==> src/rtl/vga_pattern_gen.sv <==
// vga_pattern_gen
// Pixel stage between the VGA timing controller and the DAC/IO pads.
// Turns the controller's row/column/strobe stream into 12-bit RGB using a
// programmable pattern (solid, colour bars, checkerboard, box overlay).
// The syncs and blank travel through the same two registers as the colour,
// so everything stays aligned.
// Configuration is written over Wishbone into shadow registers. It is copied
// into the active registers only at frame start (v_sync becoming active), so
// a frame is never drawn with a half-updated configuration.
//
// Ports:
//   clk, rst        clock; synchronous active-high reset
//   cyc/stb/we/adr/dat, ack/dout
//                   Wishbone slave (word registers at adr[4:2])
//   row, column     current pixel coordinates
//   display_enable, n_blank, n_sync, h_sync, v_sync
//                   timing strobes from the controller
//   red, green, blue
//                   registered pixel colour
//   de_o, n_blank_o, n_sync_o, h_sync_o, v_sync_o
//                   strobes delayed to line up with the colour
module vga_pattern_gen #(
    parameter logic SYNC_POL    = 1'b0,
    parameter int   CHECK_SHIFT = 5
) (
    input  logic        clk,
    input  logic        rst,
    input  logic        cyc,
    input  logic        stb,
    input  logic        we,
    input  logic [31:0] adr,
    input  logic [31:0] dat,
    output logic        ack,
    output logic [31:0] dout,
    input  logic [11:0] row,
    input  logic [11:0] column,
    input  logic        display_enable,
    input  logic        n_blank,
    input  logic        n_sync,
    input  logic        h_sync,
    input  logic        v_sync,
    output logic [3:0]  red,
    output logic [3:0]  green,
    output logic [3:0]  blue,
    output logic        de_o,
    output logic        n_blank_o,
    output logic        n_sync_o,
    output logic        h_sync_o,
    output logic        v_sync_o
);

    // Shadow (bus-visible) configuration
    logic [2:0]  sh_ctrl_r;
    logic [11:0] sh_fg_r;
    logic [11:0] sh_bg_r;
    logic [11:0] sh_x0_r;
    logic [11:0] sh_x1_r;
    logic [11:0] sh_y0_r;
    logic [11:0] sh_y1_r;

    // Active (pixel-visible) configuration
    logic [2:0]  act_ctrl_r;
    logic [11:0] act_fg_r;
    logic [11:0] act_bg_r;
    logic [11:0] act_x0_r;
    logic [11:0] act_x1_r;
    logic [11:0] act_y0_r;
    logic [11:0] act_y1_r;

    logic [15:0] frame_r;
    logic        vs_prev_r;
    logic        frame_start_s;
    logic        req_s;
    logic [31:0] rd_data_s;
    logic [11:0] colour_s;
    logic        in_box_s;

    // First pipeline stage
    logic [11:0] s1_rgb_r;
    logic        s1_de_r;
    logic        s1_nblank_r;
    logic        s1_nsync_r;
    logic        s1_hs_r;
    logic        s1_vs_r;

    // Bits of the bus that no register field uses
    logic        unused_bits_s;
    assign unused_bits_s = ^{adr[31:5], adr[1:0], dat[31:28], dat[15:12]};

    // The request is only seen when no ack is pending, which produces
    // the ack-every-other-cycle behaviour for back-to-back strobes.
    assign req_s = cyc & stb & ~ack;

    // Frame start: v_sync has just entered its active level.
    assign frame_start_s = (v_sync == SYNC_POL) && (vs_prev_r != SYNC_POL);

    // Read mux over the shadow registers and the frame counter
    always_comb begin
        rd_data_s = 32'd0;
        case (adr[4:2])
            3'd0:    rd_data_s = {29'd0, sh_ctrl_r};
            3'd1:    rd_data_s = {20'd0, sh_fg_r};
            3'd2:    rd_data_s = {20'd0, sh_bg_r};
            3'd3:    rd_data_s = {4'd0, sh_x1_r, 4'd0, sh_x0_r};
            3'd4:    rd_data_s = {4'd0, sh_y1_r, 4'd0, sh_y0_r};
            3'd5:    rd_data_s = {16'd0, frame_r};
            default: rd_data_s = 32'd0;
        endcase
    end

    // Wishbone handshake, read data capture and shadow register writes
    always_ff @(posedge clk) begin
        if (rst) begin
            ack       <= 1'b0;
            dout      <= 32'd0;
            sh_ctrl_r <= 3'd0;
            sh_fg_r   <= 12'd0;
            sh_bg_r   <= 12'd0;
            sh_x0_r   <= 12'd0;
            sh_x1_r   <= 12'd0;
            sh_y0_r   <= 12'd0;
            sh_y1_r   <= 12'd0;
        end else begin
            ack <= req_s;
            if (req_s && !we) begin
                dout <= rd_data_s;
            end else begin
                dout <= 32'd0;
            end
            if (req_s && we) begin
                case (adr[4:2])
                    3'd0: sh_ctrl_r <= dat[2:0];
                    3'd1: sh_fg_r   <= dat[11:0];
                    3'd2: sh_bg_r   <= dat[11:0];
                    3'd3: begin
                        sh_x0_r <= dat[11:0];
                        sh_x1_r <= dat[27:16];
                    end
                    3'd4: begin
                        sh_y0_r <= dat[11:0];
                        sh_y1_r <= dat[27:16];
                    end
                    default: ;
                endcase
            end
        end
    end

    // Frame-start detection, shadow-to-active copy and frame counter.
    // The copy takes the shadow values from before any write committing
    // on the same edge, so such a write lands one frame later.
    always_ff @(posedge clk) begin
        if (rst) begin
            vs_prev_r  <= SYNC_POL;
            frame_r    <= 16'd0;
            act_ctrl_r <= 3'd0;
            act_fg_r   <= 12'd0;
            act_bg_r   <= 12'd0;
            act_x0_r   <= 12'd0;
            act_x1_r   <= 12'd0;
            act_y0_r   <= 12'd0;
            act_y1_r   <= 12'd0;
        end else begin
            vs_prev_r <= v_sync;
            if (frame_start_s) begin
                frame_r    <= frame_r + 16'd1;
                act_ctrl_r <= sh_ctrl_r;
                act_fg_r   <= sh_fg_r;
                act_bg_r   <= sh_bg_r;
                act_x0_r   <= sh_x0_r;
                act_x1_r   <= sh_x1_r;
                act_y0_r   <= sh_y0_r;
                act_y1_r   <= sh_y1_r;
            end
        end
    end

    // Inclusive box hit; a reversed range simply never matches
    assign in_box_s = (column >= act_x0_r) && (column <= act_x1_r) &&
                      (row >= act_y0_r) && (row <= act_y1_r);

    // Pattern selection for the incoming pixel
    always_comb begin
        colour_s = act_bg_r;
        case (act_ctrl_r[1:0])
            2'd0: colour_s = act_bg_r;
            2'd1: colour_s = {{4{column[9]}}, {4{column[8]}}, {4{column[7]}}};
            2'd2: colour_s = (row[CHECK_SHIFT] ^ column[CHECK_SHIFT]) ? act_fg_r : act_bg_r;
            2'd3: colour_s = in_box_s ? act_fg_r : act_bg_r;
            default: colour_s = act_bg_r;
        endcase
        if (!act_ctrl_r[2]) begin
            colour_s = act_bg_r;
        end else begin
            colour_s = colour_s;
        end
        if (!display_enable || !n_blank) begin
            colour_s = 12'd0;
        end else begin
            colour_s = colour_s;
        end
    end

    // Pipeline stage 1: colour and strobes for the sampled pixel
    always_ff @(posedge clk) begin
        if (rst) begin
            s1_rgb_r    <= 12'd0;
            s1_de_r     <= 1'b0;
            s1_nblank_r <= 1'b0;
            s1_nsync_r  <= 1'b1;
            s1_hs_r     <= ~SYNC_POL;
            s1_vs_r     <= ~SYNC_POL;
        end else begin
            s1_rgb_r    <= colour_s;
            s1_de_r     <= display_enable;
            s1_nblank_r <= n_blank;
            s1_nsync_r  <= n_sync;
            s1_hs_r     <= h_sync;
            s1_vs_r     <= v_sync;
        end
    end

    // Pipeline stage 2: registered outputs to the pads
    always_ff @(posedge clk) begin
        if (rst) begin
            red       <= 4'd0;
            green     <= 4'd0;
            blue      <= 4'd0;
            de_o      <= 1'b0;
            n_blank_o <= 1'b0;
            n_sync_o  <= 1'b1;
            h_sync_o  <= ~SYNC_POL;
            v_sync_o  <= ~SYNC_POL;
        end else begin
            red       <= s1_rgb_r[11:8];
            green     <= s1_rgb_r[7:4];
            blue      <= s1_rgb_r[3:0];
            de_o      <= s1_de_r;
            n_blank_o <= s1_nblank_r;
            n_sync_o  <= s1_nsync_r;
            h_sync_o  <= s1_hs_r;
            v_sync_o  <= s1_vs_r;
        end
    end

endmodule

==> config.mk <==
export PLATFORM = asap7
export DESIGN_NAME = vga_pattern_gen
export DESIGN_NICKNAME = d
export VERILOG_FILES = /design/src/rtl/vga_pattern_gen.sv
export SDC_FILE = /design/constraint.sdc
export NUM_CORES = 1
export LEC_CHECK = 0
export BUFFER_PORTS_ARGS = -buffer_cell BUFx2_ASAP7_75t_R
export CELL_PAD_IN_SITES_DETAIL_PLACEMENT = 1
export CELL_PAD_IN_SITES_GLOBAL_PLACEMENT = 1
export CORE_UTILIZATION = 40
export CORNER = WC
export DETAILED_ROUTE_END_ITERATION = 7
export MAX_ROUTING_LAYER = M5
export PLACE_DENSITY = 0.82
export SYNTH_ARGS = -nofsm -noshare
export SYNTH_HDL_FRONTEND = slang
export SYNTH_SLANG_ARGS = --single-unit
==> constraint.sdc <==
# times in ps, capacitances in fF
create_clock -name clk -period 1590 [get_ports clk]
set_input_delay 79.5 -clock clk [delete_from_list [all_inputs] [get_ports clk]]
set_output_delay 79.5 -clock clk [all_outputs]
set_load 10 [all_outputs]
# --- Yosys cells after proc, flatten, opt, wreduce, memory -nomap -nowiden ---
# Index checks and enable logic that the tools add are counted.
classes:
  bitwise_logic: 6
  addsub: 1
  magnitude_cmp: 4
  n_mux: 5
  reduce_logical: 19
  n_eq_ne: 8
ops:
  columns: ["cell", "n"]
  rows:
  - ["$pmux W28 S6", 1]
  - ["$pmux W12 S4", 1]
  - ["$mux W12", 3]
  - ["$ge A12 B12 Y1", 2]
  - ["$le A12 B12 Y1", 2]
  - ["$add A16 B1 Y16 const B", 1]
  - ["$reduce_and A2 Y1", 5]
  - ["$eq A3 B2 Y1 const B", 2]
  - ["$eq A3 B3 Y1 const B", 2]
  - ["$logic_and A1 B1 Y1", 6]
  - ["$eq A2 B2 Y1 const B", 2]
  - ["$reduce_or A2 Y1", 2]
  - ["$eq A3 B1 Y1 const B", 1]
  - ["$logic_not A1 Y1", 3]
  - ["$logic_not A3 Y1", 1]
  - ["$not A1 Y1", 3]
  - ["$and A1 B1 Y1", 2]
  - ["$eq A2 B1 Y1 const B", 1]
  - ["$logic_not A2 Y1", 1]
  - ["$logic_or A1 B1 Y1", 1]
  - ["$xor A1 B1 Y1", 1]
word_totals:
  input_bits: 98
  output_inout_bits: 50
  elab_cells: 75
  regBits: 234

# --- Depth between registers and ports, before layout ---
# Gate-level depths: netlist of the first run.
logic_depth:
  depth_word: 7
  depth_mapped: 10
  mapped_depth_nobuf: 7

# --- Least setup slack after synthesis of the first run ---
# OpenSTA, ideal clock, no wires.
synth_timing:
  path_kind: "register to register"
  start: "register frame_r[1]"
  end: "register frame_r[13]"
  required_ps: 1562.7
  t_arrival_ps: 549.4
  slack_ps: 1013.3
  path_stages_with_launch: 9
  cell_sequence: "DFFHQNx1 > OR5x1 > OR5x1 > OR4x1 > OR2x2 > OR3x1 > NAND2x1 > OA211x2 > BUFx3"
synth_between:
  elab_chain_cells: 1
synth_rtl:
  columns: ["element", "line_no", "rtl"]
  rows:
  - ["start: declaration", "70", "logic [15:0] frame_r;"]
  - ["start signal: assignment", "166", "frame_r <= frame_r + 16'd1;"]
  - ["$add A16 B1 Y16", "166", null]
# No other way between the ends.
# A chain may end at the register's enable or synchronous reset.

# --- Worst setup path after layout of the first run ---
layout_timing:
  start: "input port adr[3]"
  end: "register sh_x1_r[2]"
layout_between:
  elab_chain_cells: 2
layout_rtl:
  columns: ["element", "line_no", "rtl"]
  rows:
  - ["start: declaration", "31", "input logic [31:0] adr,"]
  - ["$eq A3 B2 Y1", "131", "case (adr[4:2])"]
  - ["$reduce_and A2 Y1 (no source line)", null, null]
  - ["end signal: assignment", "137", "sh_x1_r <= dat[27:16];"]
  - ["end: declaration", "57", "logic [11:0] sh_x1_r;"]
# No other way between the ends.

==> run metrics, run 1 <==
status finished clean; Total GRT Usage a little over a tenth; clock skew about 12 ps; Clock power frac around 40%; Max FO, Critical Path 26; via count around 11000; initial core utilization between 40% and 50%; total grt overflow 0; worst path cell trace BUFx2 -> INVx1 -> OR3x1 -> OR2x2 -> BUFx2 -> NAND2x1 -> OA211x2; most frequent CP cell BUFx2; critical path class primary input to flop; Fin. Hold Viols 0; chip height between 20 and 25 um; DRC viols 0; Core Footprint roughly 400 um^2; Top Layer Used M5; R2R Path End frame_r[13]; Slew @ Worst Pin 243.5 ps; Syn Inst Count approximately 1300; CP endpoint kind flop; Sw Share between 20% and 30%; P_int around 0.22 mW; min cycle time layout 599.1 ps; flops & latches, synth 230; M4 wire len between 200 and 300 um; clock slew at reported path FFs between 20 and 25 ps; Slowest-stage cell, CP OR3x1; share of cells above drive strength 1 40.30%; Total Neg Setup Slack 0 ps; TritonCTS Buffers 29; first-pass GRT wire length ~5.4 mm; Final Max Slew Viols 0; gpl congestion ~0.58; number of distinct library cells after synthesis 33; reg-to-reg startpoint frame_r[1]; post-DP HPWL around 2.6 mm; first drt pass iteration count 4; nets between 1000 and 1500; Place WS roughly 860 ps; CTS resizes 0; Max stage delay on crit path approximately 140 ps; First DRT Iteration DRCs 280; final worst-path cycle share about 38%; Avg WL per Cell between 2 and 2.5 um; PortBufs around 110; PD cells around 1700 nW/um^2; synth warn 1; Comb pwr share 11.3%; Hold Path Stages 3; TritonCTS clock tree built; Root Driver BUFx4; post-synthesis sequential area ratio roughly two fifths; peak supply drop roughly 0.64 mV; Static Leakage ~2100 nW; R2R Setup Slk 992 ps; WL M3 1.682 mm; Syn-to-layout area delta 3.311%; diode count 0; Max-Cap Viols 0; layout filler cell count approximately 2400; worst hold endpoint sh_x1_r[4]; Mapped Area between 150 and 200 um^2; Net Sw Power 0.06692 mW; H-tree depth 1; FF-to-FF path depth 7; Hold WC Path Type primary input to flop; I/O Pins ~150; hold path start dat[20]; RSZ-0062 raised after global routing no; clock latency on the worst-skew pair approximately 150 ps; clock sink total 230; mean post-synth cell area approximately 0.13 um^2; post-route setup slack between 900 and 1000 ps; CP required 1720 ps; Slew HR a little under a quarter; Vias/cell 7.449; largest net degree at the start of global routing just under 80; area post-placement 162.3 um^2; drt total wl 3.493 mm; vias in the first global route slightly above 10000; area of all placed cells without fillers roughly 170 um^2; DRT M2 WL 1.472 mm; max frequency 1669 MHz; # setup viols final 0; CP arrival 729 ps; crit path launch type primary input; antenna-violating nets left 0; full die area approximately 500 um^2; number of core rows 75; Die Wd about 22 um; Sequential Power Share between 40% and 50%; clock tree buffer depth 3
[area by class of cell]
class	instances	area, um^2	share of cell area, %
sequential	230	67.07	38.91
tap	150	4.374	2.537
multi-input combinational	724	76.65	44.46
clock buffer	49	7.232	4.195
tie	4	0.1750	0.1015
inverter	129	5.686	3.299
timing repair buffer	151	11.08	6.428
clock inverter	1	0.1166	0.06766
[routing by layer]
| layer | global-route usage, % | vias to the layer above |
|---|---|---|
| M1 | - | 4227 |
| M2 | 19.81 | 5926 |
| M3 | 16.58 | 465 |
| M4 | 2.089 | 93 |
| M5 | 1.555 | 0 |
| M6 | - | 0 |
| M7 | - | - |
[sequential cells by signal, indices dropped and copies added, names as in the netlist, 3 cells and up]
| name | count |
|---|---|
| act_y1_r | 12 |
| sh_y1_r | 12 |
| act_bg_r | 12 |
| red | 4 |
| s1_rgb_r | 12 |
| act_y0_r | 12 |
| sh_ctrl_r | 3 |
| sh_y0_r | 12 |
| act_x0_r | 12 |
| act_ctrl_r | 3 |
| act_fg_r | 12 |
| sh_fg_r | 12 |
| blue | 4 |
| act_x1_r | 12 |
| green | 4 |
| sh_x0_r | 12 |
| sh_bg_r | 12 |
| frame_r | 16 |
| sh_x1_r | 12 |
| dout | 28 |
[logic make-up (layout without fill, tap and decap cells)]
group	Yosys count	count (layout)	synth area share [%]
AO/OA/AOI/OAI	298	298	21.64
AND/OR/NAND/NOR	391	391	21.00
flip-flops	230	230	40.20
XOR/XNOR	31	31	2.980
buffers and inverters	368	330	13.84
adder cells (fa/ha/maj)	4	4	0.3146
other	1	4	0.02621
[power groups by stage]
stage               registers (mW)  clock network (mW)  logic, mW
detailed placement           0.148                   0     0.0312
floorplan                    0.147                   0     0.0293
global placement             0.148                   0     0.0307
finish                       0.143               0.114     0.0326
CTS                          0.143               0.115     0.0325
global route                 0.143               0.120     0.0341
[worst max-delay path: cells and delay by family]
family / cells / cell delay (ps)
AOI/OAI and AO/OA: 1 / 64
and+or+nand+nor: 3 / 300
buffers and inverters: 3 / 266
[what timing repair did]
item                                    4_1_cts  5_1_grt
endpoints found under the setup margin        0        0
hold buffers                                 36        1
setup buffers                                 0        0
hold endpoints to repair                     87        1
[metrics by stage]
stage | util (%) | std cells | total power [mW] | hold WS [ps]
floorplan | - | 1326 | 0.1764 | 67.36
global placement | 39.38 | 1351 | 0.1785 | 67.72
detailed placement | 39.38 | 1351 | 0.1790 | 68.79
CTS | 41.80 | 1437 | 0.2906 | 2.965
global route | 41.81 | 1438 | 0.2971 | 0.5602
finish | 41.81 | 1438 | 0.2896 | 12.65
[placed cells by master, fill, tap and decap left out, types with 29 or more instances in the layout]
cell type	netlist	layout
BUFx2	237	157
OR3x1	38	38
DFFHQNx1	230	230
AND2x2	41	41
AO21x1	29	29
NOR2x1	48	48
OA211x2	168	168
INVx1	129	128
NAND2x1	182	182
OA22x2	32	32
[cell usage after synthesis]
| master | instances | share of area [%] |
|---|---|---|
| MAJx2 | 4 | 0.31 |
| OA21x2 | 7 | 0.43 |
| OAI22x1 | 1 | 0.087 |
| XOR2x2 | 24 | 2.3 |
| NOR2x1 | 48 | 2.5 |
| OA33x2 | 2 | 0.17 |
| OA222x2 | 10 | 1.0 |
| TIELOx1 | 1 | 0.026 |
| OAI21x1 | 16 | 1.1 |
| AO221x1 | 2 | 0.17 |
| BUFx3 | 2 | 0.10 |
| AOI21x1 | 16 | 1.1 |
| DFFHQNx1 | 230 | 40 |
| AND3x1 | 25 | 1.3 |
| XNOR2x2 | 7 | 0.67 |
| OR3x1 | 38 | 2.0 |
| AOI22x1 | 4 | 0.35 |
| OR5x1 | 4 | 0.28 |
| AO22x1 | 6 | 0.47 |
| INVx1 | 129 | 3.4 |
| AOI221x1 | 1 | 0.12 |
| AND2x2 | 41 | 2.1 |
| OA211x2 | 168 | 12 |
| OR4x1 | 4 | 0.24 |
| AO21x1 | 29 | 1.5 |
| AND4x1 | 17 | 1.0 |
| AO211x2 | 2 | 0.28 |
| AND5x1 | 14 | 0.98 |
| OR2x2 | 18 | 0.94 |
| BUFx2 | 237 | 10 |
| OA22x2 | 32 | 2.8 |
| AO222x2 | 2 | 0.21 |
| NAND2x1 | 182 | 9.5 |
[how the worst max path moves through the flow]
stage / slack (ps) / end / from / cells after the start
after floorplan: 1013 / frame_r[13] / frame_r[1] / 8
after global placement: 863 / sh_x1_r[7] / adr[3] / 6
after detailed placement: 861 / sh_x1_r[2] / adr[3] / 6
after CTS: 990 / frame_r[13] / frame_r[1] / 7
after global routing: 975 / sh_x1_r[2] / adr[3] / 7
final: 991 / sh_x1_r[2] / adr[3] / 7
No activity file was read; power rests on OpenSTA's default activity.
==> run 2: changes to the inputs <==
--- a/config.mk
+++ b/config.mk
@@ -12,7 +12,7 @@
 export CORNER = WC
 export DETAILED_ROUTE_END_ITERATION = 7
 export MAX_ROUTING_LAYER = M5
-export PLACE_DENSITY = 0.82
+export PLACE_DENSITY = 0.85
 export SYNTH_ARGS = -nofsm -noshare
 export SYNTH_HDL_FRONTEND = slang
 export SYNTH_SLANG_ARGS = --single-unit
==> constraint.sdc (replaced) <==
# times in ps, capacitances in fF
create_clock -name clk -period 530 [get_ports clk]
set_input_delay 26.5 -clock clk [delete_from_list [all_inputs] [get_ports clk]]
set_output_delay 26.5 -clock clk [all_outputs]
set_load 10 [all_outputs]
==> run 2 against run 1 <==
Compared with the run above: critical path depth is 1 higher; core utilization is 2.1 points higher; clock-buffer cell count decreased by 5; sequential share of layout area is 1.9 points lower; sequential power grew to 3.0 times the previous value; clock power increased to 2.7 times the previous value; non-clock buffer count up 123; cell count is 8.3% higher; clock skew fell by 0.59 ps; register-to-register slack got worse by 980 ps; via count rose by 6.9%; critical endpoint is now s1_rgb_r[4]; largest cell class unchanged; highest routed layer unchanged.
==> run metrics, run 2 (same netlist as run 1, synthesis figures left out) <==
Finished Layout Cells 1557 (+8.3%); worst path cell trace XNOR2x2 -> OR5x1 -> AO221x1 -> AND5x1 -> OA22x2 -> BUFx6f -> AND3x1 -> OR3x1; via count 11450 (+6.9%); nets 1489 (+8.9%); CP delay by family, top simple AND/OR/NAND/NOR gates; Inst Count DP 1379 (+2.1%); H-tree depth 1 (unchanged); Slowest-stage cell, CP DFFHQNx1; area of all placed cells without fillers 181.0 um^2 (+5.0%); diode count 0 (unchanged); total grt overflow 0 (unchanged); Total GRT Usage 11.49% (+0.77 points); Place WS 23.15 ps (-838.1 ps); Buf/Inv on CP 1 (-2); Final Max Slew Viols 0 (unchanged); Max FO, Critical Path 12 (-54%); area post-placement 164.9 um^2 (+1.6%); Top Registers dout (28), frame_r (16); CP required 662 ps (-1058 ps); R2R Path End s1_rgb_r[4]; P_int 0.6426 mW (+190%); most common cell after layout, fill and taps aside BUFx2; gpl congestion 0.6230 (+7.9%); first drt pass iteration count 4 (unchanged); hold path start dat[27]; Avg WL per Cell 2.410 um (-0.77%); crit path launch type flop; TritonCTS clock tree built; min cycle time layout roughly 500 ps; clock sink total 230 (unchanged); area of the multi-input gates 76.65 um^2 (unchanged); clock tree buffer depth 3 (unchanged); Comb pwr share 12.6% (+1.3 points); Sequential Power Share 50.6% (+1.1 points); share of cells above drive strength 1 45.34% (+5.0 points); Max-Cap Viols 0 (unchanged); clock latency on the worst-skew pair 147 ps (about the same); Hold WC Path Type primary input to flop; I/O Pins 148 (unchanged); RSZ-0062 raised after global routing no; antenna-violating nets left 0 (unchanged); post-route setup slack 14.63 ps (-976.2 ps); Die Wd 22.42 um (unchanged); Root Driver BUFx4; Hold Path Stages 5 (+2); Static Leakage 2299 nW (+7.5%); FF-to-FF path depth 8 (+1); CP endpoint kind flop; reg-to-reg startpoint act_x1_r[4]; Net Sw Power 0.2020 mW (+200%); peak supply drop 1.378 mV (+110%); max reg flops 28 (unchanged); Register Area 67.07 um^2 (unchanged); critical path class flop to flop; fin util 43.91% (+2.1 points); Slew HR 16.31% (-7.6 points); Sw Share 23.85% (+0.75 points); worst hold endpoint sh_y1_r[11]; # setup viols final 0 (unchanged); number of core rows 75 (unchanged); CP arrival 647 ps (-81 ps); Fin. Hold Viols 0 (unchanged); PortBufs 106 (unchanged); initial core utilization 40.47% (unchanged); DRC viols 0 (unchanged); Slew @ Worst Pin 267.8 ps (+24.33 ps); largest register by flop count dout; Syn-to-layout area delta 8.485%; Clock power frac 36.8% (-2.5 points); post-DP HPWL 2.613 mm (+2.3%); clock skew 11.40 ps (-0.5859 ps); full die area 502.8 um^2 (unchanged); TritonCTS Buffers 28 (-3.4%); chip height 22.42 um (unchanged); R2R Setup Slk 15 ps (-978 ps); layout filler cell count 2522 (+3.2%); final worst-path cycle share 97.24%; Max stage delay on crit path 85 ps (-54 ps); max frequency about 1900 MHz; Vias/cell 7.355 (-1.3%); largest net degree at the start of global routing 125 (+60%); First DRT Iteration DRCs 307 (+9.6%); PD cells 4679 nW/um^2 (+180%); most frequent cells in the layout BUFx2 (269), DFFHQNx1 (230), NAND2x1 (182); drt total wl 3.753 mm (+7.4%); vias in the first global route 11060 (+8.3%); Core Footprint 412.3 um^2 (unchanged); clock slew at reported path FFs 23 ps (about the same); first-pass GRT wire length 5.839 mm (+7.9%); status finished clean
-- run 2: changes by cell type in the layout (fill, tap and decap cells not counted), sizes merged --
cell and delta:
INV +1, BUF +118
-- run 2: layout make-up --
class | count | share of cell area [%]
Clock buffer | 44 | 3.504
Tap cell | 150 | 2.416
Sequential cell | 230 | 37.05
Inverter | 129 | 3.141
Tie cell | 4 | 0.09666
Clock inverter | 2 | 0.08055
Timing Repair Buffer | 274 | 11.37
Multi-Input combinational cell | 724 | 42.34
-- run 2: worst max-delay path by stage --
stage,start,end,slack (ps),depth (start not counted)
final,act_x1_r[4],s1_rgb_r[4],15,8
after global placement,act_x1_r[6],s1_rgb_r[11],31,8
after detailed placement,act_x1_r[6],s1_rgb_r[11],23,8
after global routing,act_x1_r[4],s1_rgb_r[4],2,8
after floorplan,frame_r[1],frame_r[13],-39,8
after CTS,act_x1_r[6],s1_rgb_r[11],14,8
-- run 2: metrics by stage --
step	hold WS [ps]	total power [mW]	setup TNS (ps)
after floorplan	36.13	0.5251	-38.67
after global placement	65.67	0.5343	0
after detailed placement	66.61	0.5363	0
after CTS	3.771	0.8471	0
after global routing	0.3765	0.8685	0
final	9.878	0.8469	0
-- run 2: power groups by stage --
stage	clock network (mW)	registers, mW	logic (mW)
floorplan	0	0.440	0.0850
global placement	0	0.441	0.0930
detailed placement	0	0.442	0.0947
CTS	0.313	0.428	0.106
global route	0.329	0.429	0.111
finish	0.312	0.428	0.107
-- run 2: what timing repair did --
item,in CTS,in global routing
endpoints found under the setup margin,0,1
hold buffers,131,0
setup buffers,0,1
endpoints found under the hold margin,121,0
gates resized for setup,0,0
-- run 2: metal layers --
| metal | global-route usage, % | wire [um] | up-vias |
|---|---|---|---|
| M1 | - | - | 4468 |
| M2 | 21.20 | 1552 | 6292 |
| M3 | 18.27 | 1835 | 583 |
| M4 | 1.736 | 279 | 108 |
| M5 | 1.539 | 86 | 0 |
| M6 | - | 0 | 0 |
| M7 | - | 0 | - |
-- run 2: worst reg2reg max path, stage delays in order, from the launching register on --
cell and delay (ps):
DFFHQNx1 85, XNOR2x2 60, OR5x1 82, AO221x1 51, AND5x1 41, OA22x2 61, BUFx6f 49, AND3x1 29
OR3x1 45
==> run 3: changes to the inputs <==
--- a/config.mk
+++ b/config.mk
@@ -8,6 +8,7 @@
 export BUFFER_PORTS_ARGS = -buffer_cell BUFx2_ASAP7_75t_R
 export CELL_PAD_IN_SITES_DETAIL_PLACEMENT = 1
 export CELL_PAD_IN_SITES_GLOBAL_PLACEMENT = 1
+export CORE_ASPECT_RATIO = 1.5
 export CORE_UTILIZATION = 40
 export CORNER = WC
 export DETAILED_ROUTE_END_ITERATION = 7
==> run 3 against run 2 <==
Compared with the run above: clock skew down 1.5 ps; critical path type unchanged; critical endpoint is now s1_rgb_r[7]; cell count down 3.4%; largest cell class unchanged; first-iteration DRC count up 5.2%.
==> run metrics, run 3 (same netlist as run 1, synthesis figures left out) <==
Max-Cap Viols 0 (unchanged); Avg WL per Cell 2.350 um (-2.5%); largest register by flop count dout; clock sink total 230 (unchanged); gpl congestion 0.6581 (+5.6%); Fin. Hold Viols 0 (unchanged); via count 10790 (-5.8%); most frequent cells in the layout DFFHQNx1 (230), BUFx2 (200), NAND2x1 (182); drt total wl 3.535 mm (-5.8%); Place WS 18.10 ps (-5.055 ps); status finished clean; area post-placement 165.9 um^2 (+0.61%); Max FO, Critical Path 12 (unchanged); first-pass GRT wire length 5.448 mm (-6.7%); CP arrival 623 ps (-25 ps); largest net degree at the start of global routing 107 (-14%); vias in the first global route 10530 (-4.9%); crit path launch type flop; share of cells above drive strength 1 41.74% (-3.6 points); Total GRT Usage 10.81% (-0.67 points); Sw Share 24.51% (+0.65 points); Slew @ Worst Pin 246.6 ps (-21.16 ps); Vias/cell 7.172 (-2.5%); layout filler cell count 2497 (-0.99%); Final Max Slew Viols 0 (unchanged); clock skew 9.864 ps (-1.533 ps); number of core rows 92 (+23%); min cycle time layout 520.4 ps (+5.042 ps); Core Footprint 413.1 um^2 (+0.22%); Slew HR 22.92% (+6.6 points); antenna-violating nets left 0 (unchanged); Static Leakage 2196 nW (-4.5%); total grt overflow 0 (unchanged); hold slack 3.153 ps (-6.726 ps); TritonCTS clock tree built; CP required 633 ps (-30 ps); Comb pwr share 12.5% (about the same); post-DP HPWL 2.633 mm (+0.80%); PortBufs 106 (unchanged); clock latency on the worst-skew pair 114 ps (-32 ps); Hold WC Path Type primary input to flop; full die area 504.5 um^2 (+0.34%); CTS resizes 0 (unchanged); post-route setup slack 9.591 ps (-5.042 ps); Clock power frac 34.7% (-2.1 points); Max stage delay on crit path 94 ps (+9 ps); DRC viols 0 (unchanged); chip height 27.01 um (+20%); worst path cell trace XNOR2x2 -> OR5x1 -> AO221x1 -> AND5x1 -> OA22x2 -> BUFx3 -> AND3x1 -> OR3x1; nets 1412 (-5.2%); Die Wd 18.68 um (-17%); max reg flops 28 (unchanged); critical path class flop to flop; most common cell after layout, fill and taps aside DFFHQNx1; Sequential Power Share 52.8% (+2.2 points); first drt pass iteration count 6 (+2); Slowest-stage cell, CP DFFHQNx1; clock slew at reported path FFs 26 ps (+3 ps); RSZ-0062 raised after global routing no; area of all placed cells without fillers 176.0 um^2 (-2.8%); diode count 0 (unchanged); I/O Pins 148 (unchanged); final worst-path cycle share 98.19% (+0.95 points); H-tree depth 1 (unchanged); First DRT Iteration DRCs 323 (+5.2%); max frequency 1922 MHz (-0.97%); CP endpoint kind flop; Top Registers dout (28), frame_r (16); Root Driver BUFx8; initial core utilization 40.39% (-0.087 points); PD cells 4598 nW/um^2 (-1.7%); # setup viols final 0 (unchanged); TritonCTS Buffers 13 (-54%); Design Power 0.8093 mW (-4.4%); clock tree buffer depth 3 (unchanged); Net Sw Power 0.1983 mW (-1.8%); peak supply drop 3.435 mV (+150%); P_int 0.6088 mW (-5.3%); Syn-to-layout area delta 5.496%
-- run 3: cell count changes in the layout (fill, tap and decap cells not counted), moves of 3 or more --
cell	change
BUFx2	-69
BUFx8	-23
BUFx16f	+10
BUFx4f	-8
BUFx10	+3
BUFx4	-3
-- run 3: per-layer routing --
layer  routed length [um]  global-route usage, %  part of all wire [%]
M7                      0                      -                     0
M6                      0                      -                     0
M5                    100                  1.851                   2.8
M4                    180                  1.088                   5.1
M3                   1925                  19.27                    54
M2                   1329                  17.51                    38
-- run 3: path summary, 6_finish.rpt --
path                                  start  cells after the start     endpoint  slack, ps
worst max-delay path            act_x1_r[6]                      8  s1_rgb_r[7]         10
worst min-delay path                 dat[2]                      3   sh_bg_r[2]          3
worst max register to register  act_x1_r[6]                      8  s1_rgb_r[7]         10
worst min register to register      s1_vs_r                      1     v_sync_o         68
-- run 3: cell type report --
| cell class | instances | area (um^2) | share of cell area, % |
|---|---|---|---|
| tie cells | 4 | 0.1750 | 0.09940 |
| inverters | 129 | 5.686 | 3.230 |
| well taps | 184 | 5.365 | 3.048 |
| flip-flops and latches | 230 | 67.07 | 38.10 |
| clock buffers | 17 | 4.461 | 2.535 |
| clock inverters | 4 | 0.6124 | 0.3479 |
| multi-input cells | 724 | 76.65 | 43.54 |
| repair buffers | 212 | 16.01 | 9.095 |
-- run 3: critical path, delay by kind of cell, from the launching register on --
kind                      cells  cell delay (ps)
DFF                           1               94
AOI/OAI and AO/OA             2              104
and+or+nand+nor               4              188
xor gates and xnor gates      1               66
buffers and inverters         1               53
-- run 3: power by group through the flow --
stage,Clock (mW),Combinational (mW),Sequential (mW)
2_1_floorplan,0,0.0850,0.440
3_3_place_gp,0,0.0927,0.441
3_5_place_dp,0,0.0942,0.441
4_1_cts,0.283,0.101,0.428
5_1_grt,0.293,0.106,0.428
6_report,0.280,0.101,0.427
-- run 3: metrics by stage --
stage / setup TNS, ps / util (%) / instances
floorplan: -38.67 / - / 1326
global placement: 0 / 40.16 / 1414
detailed placement: 0 / 40.16 / 1414
CTS: 0 / 42.50 / 1498
global route: 0 / 42.61 / 1504
finish: 0 / 42.61 / 1504
-- run 3: timing repair --
item	in CTS	in global routing
setup buffers	0	4
hold endpoints to repair	84	4
endpoints found under the setup margin	0	1
hold buffers	63	2
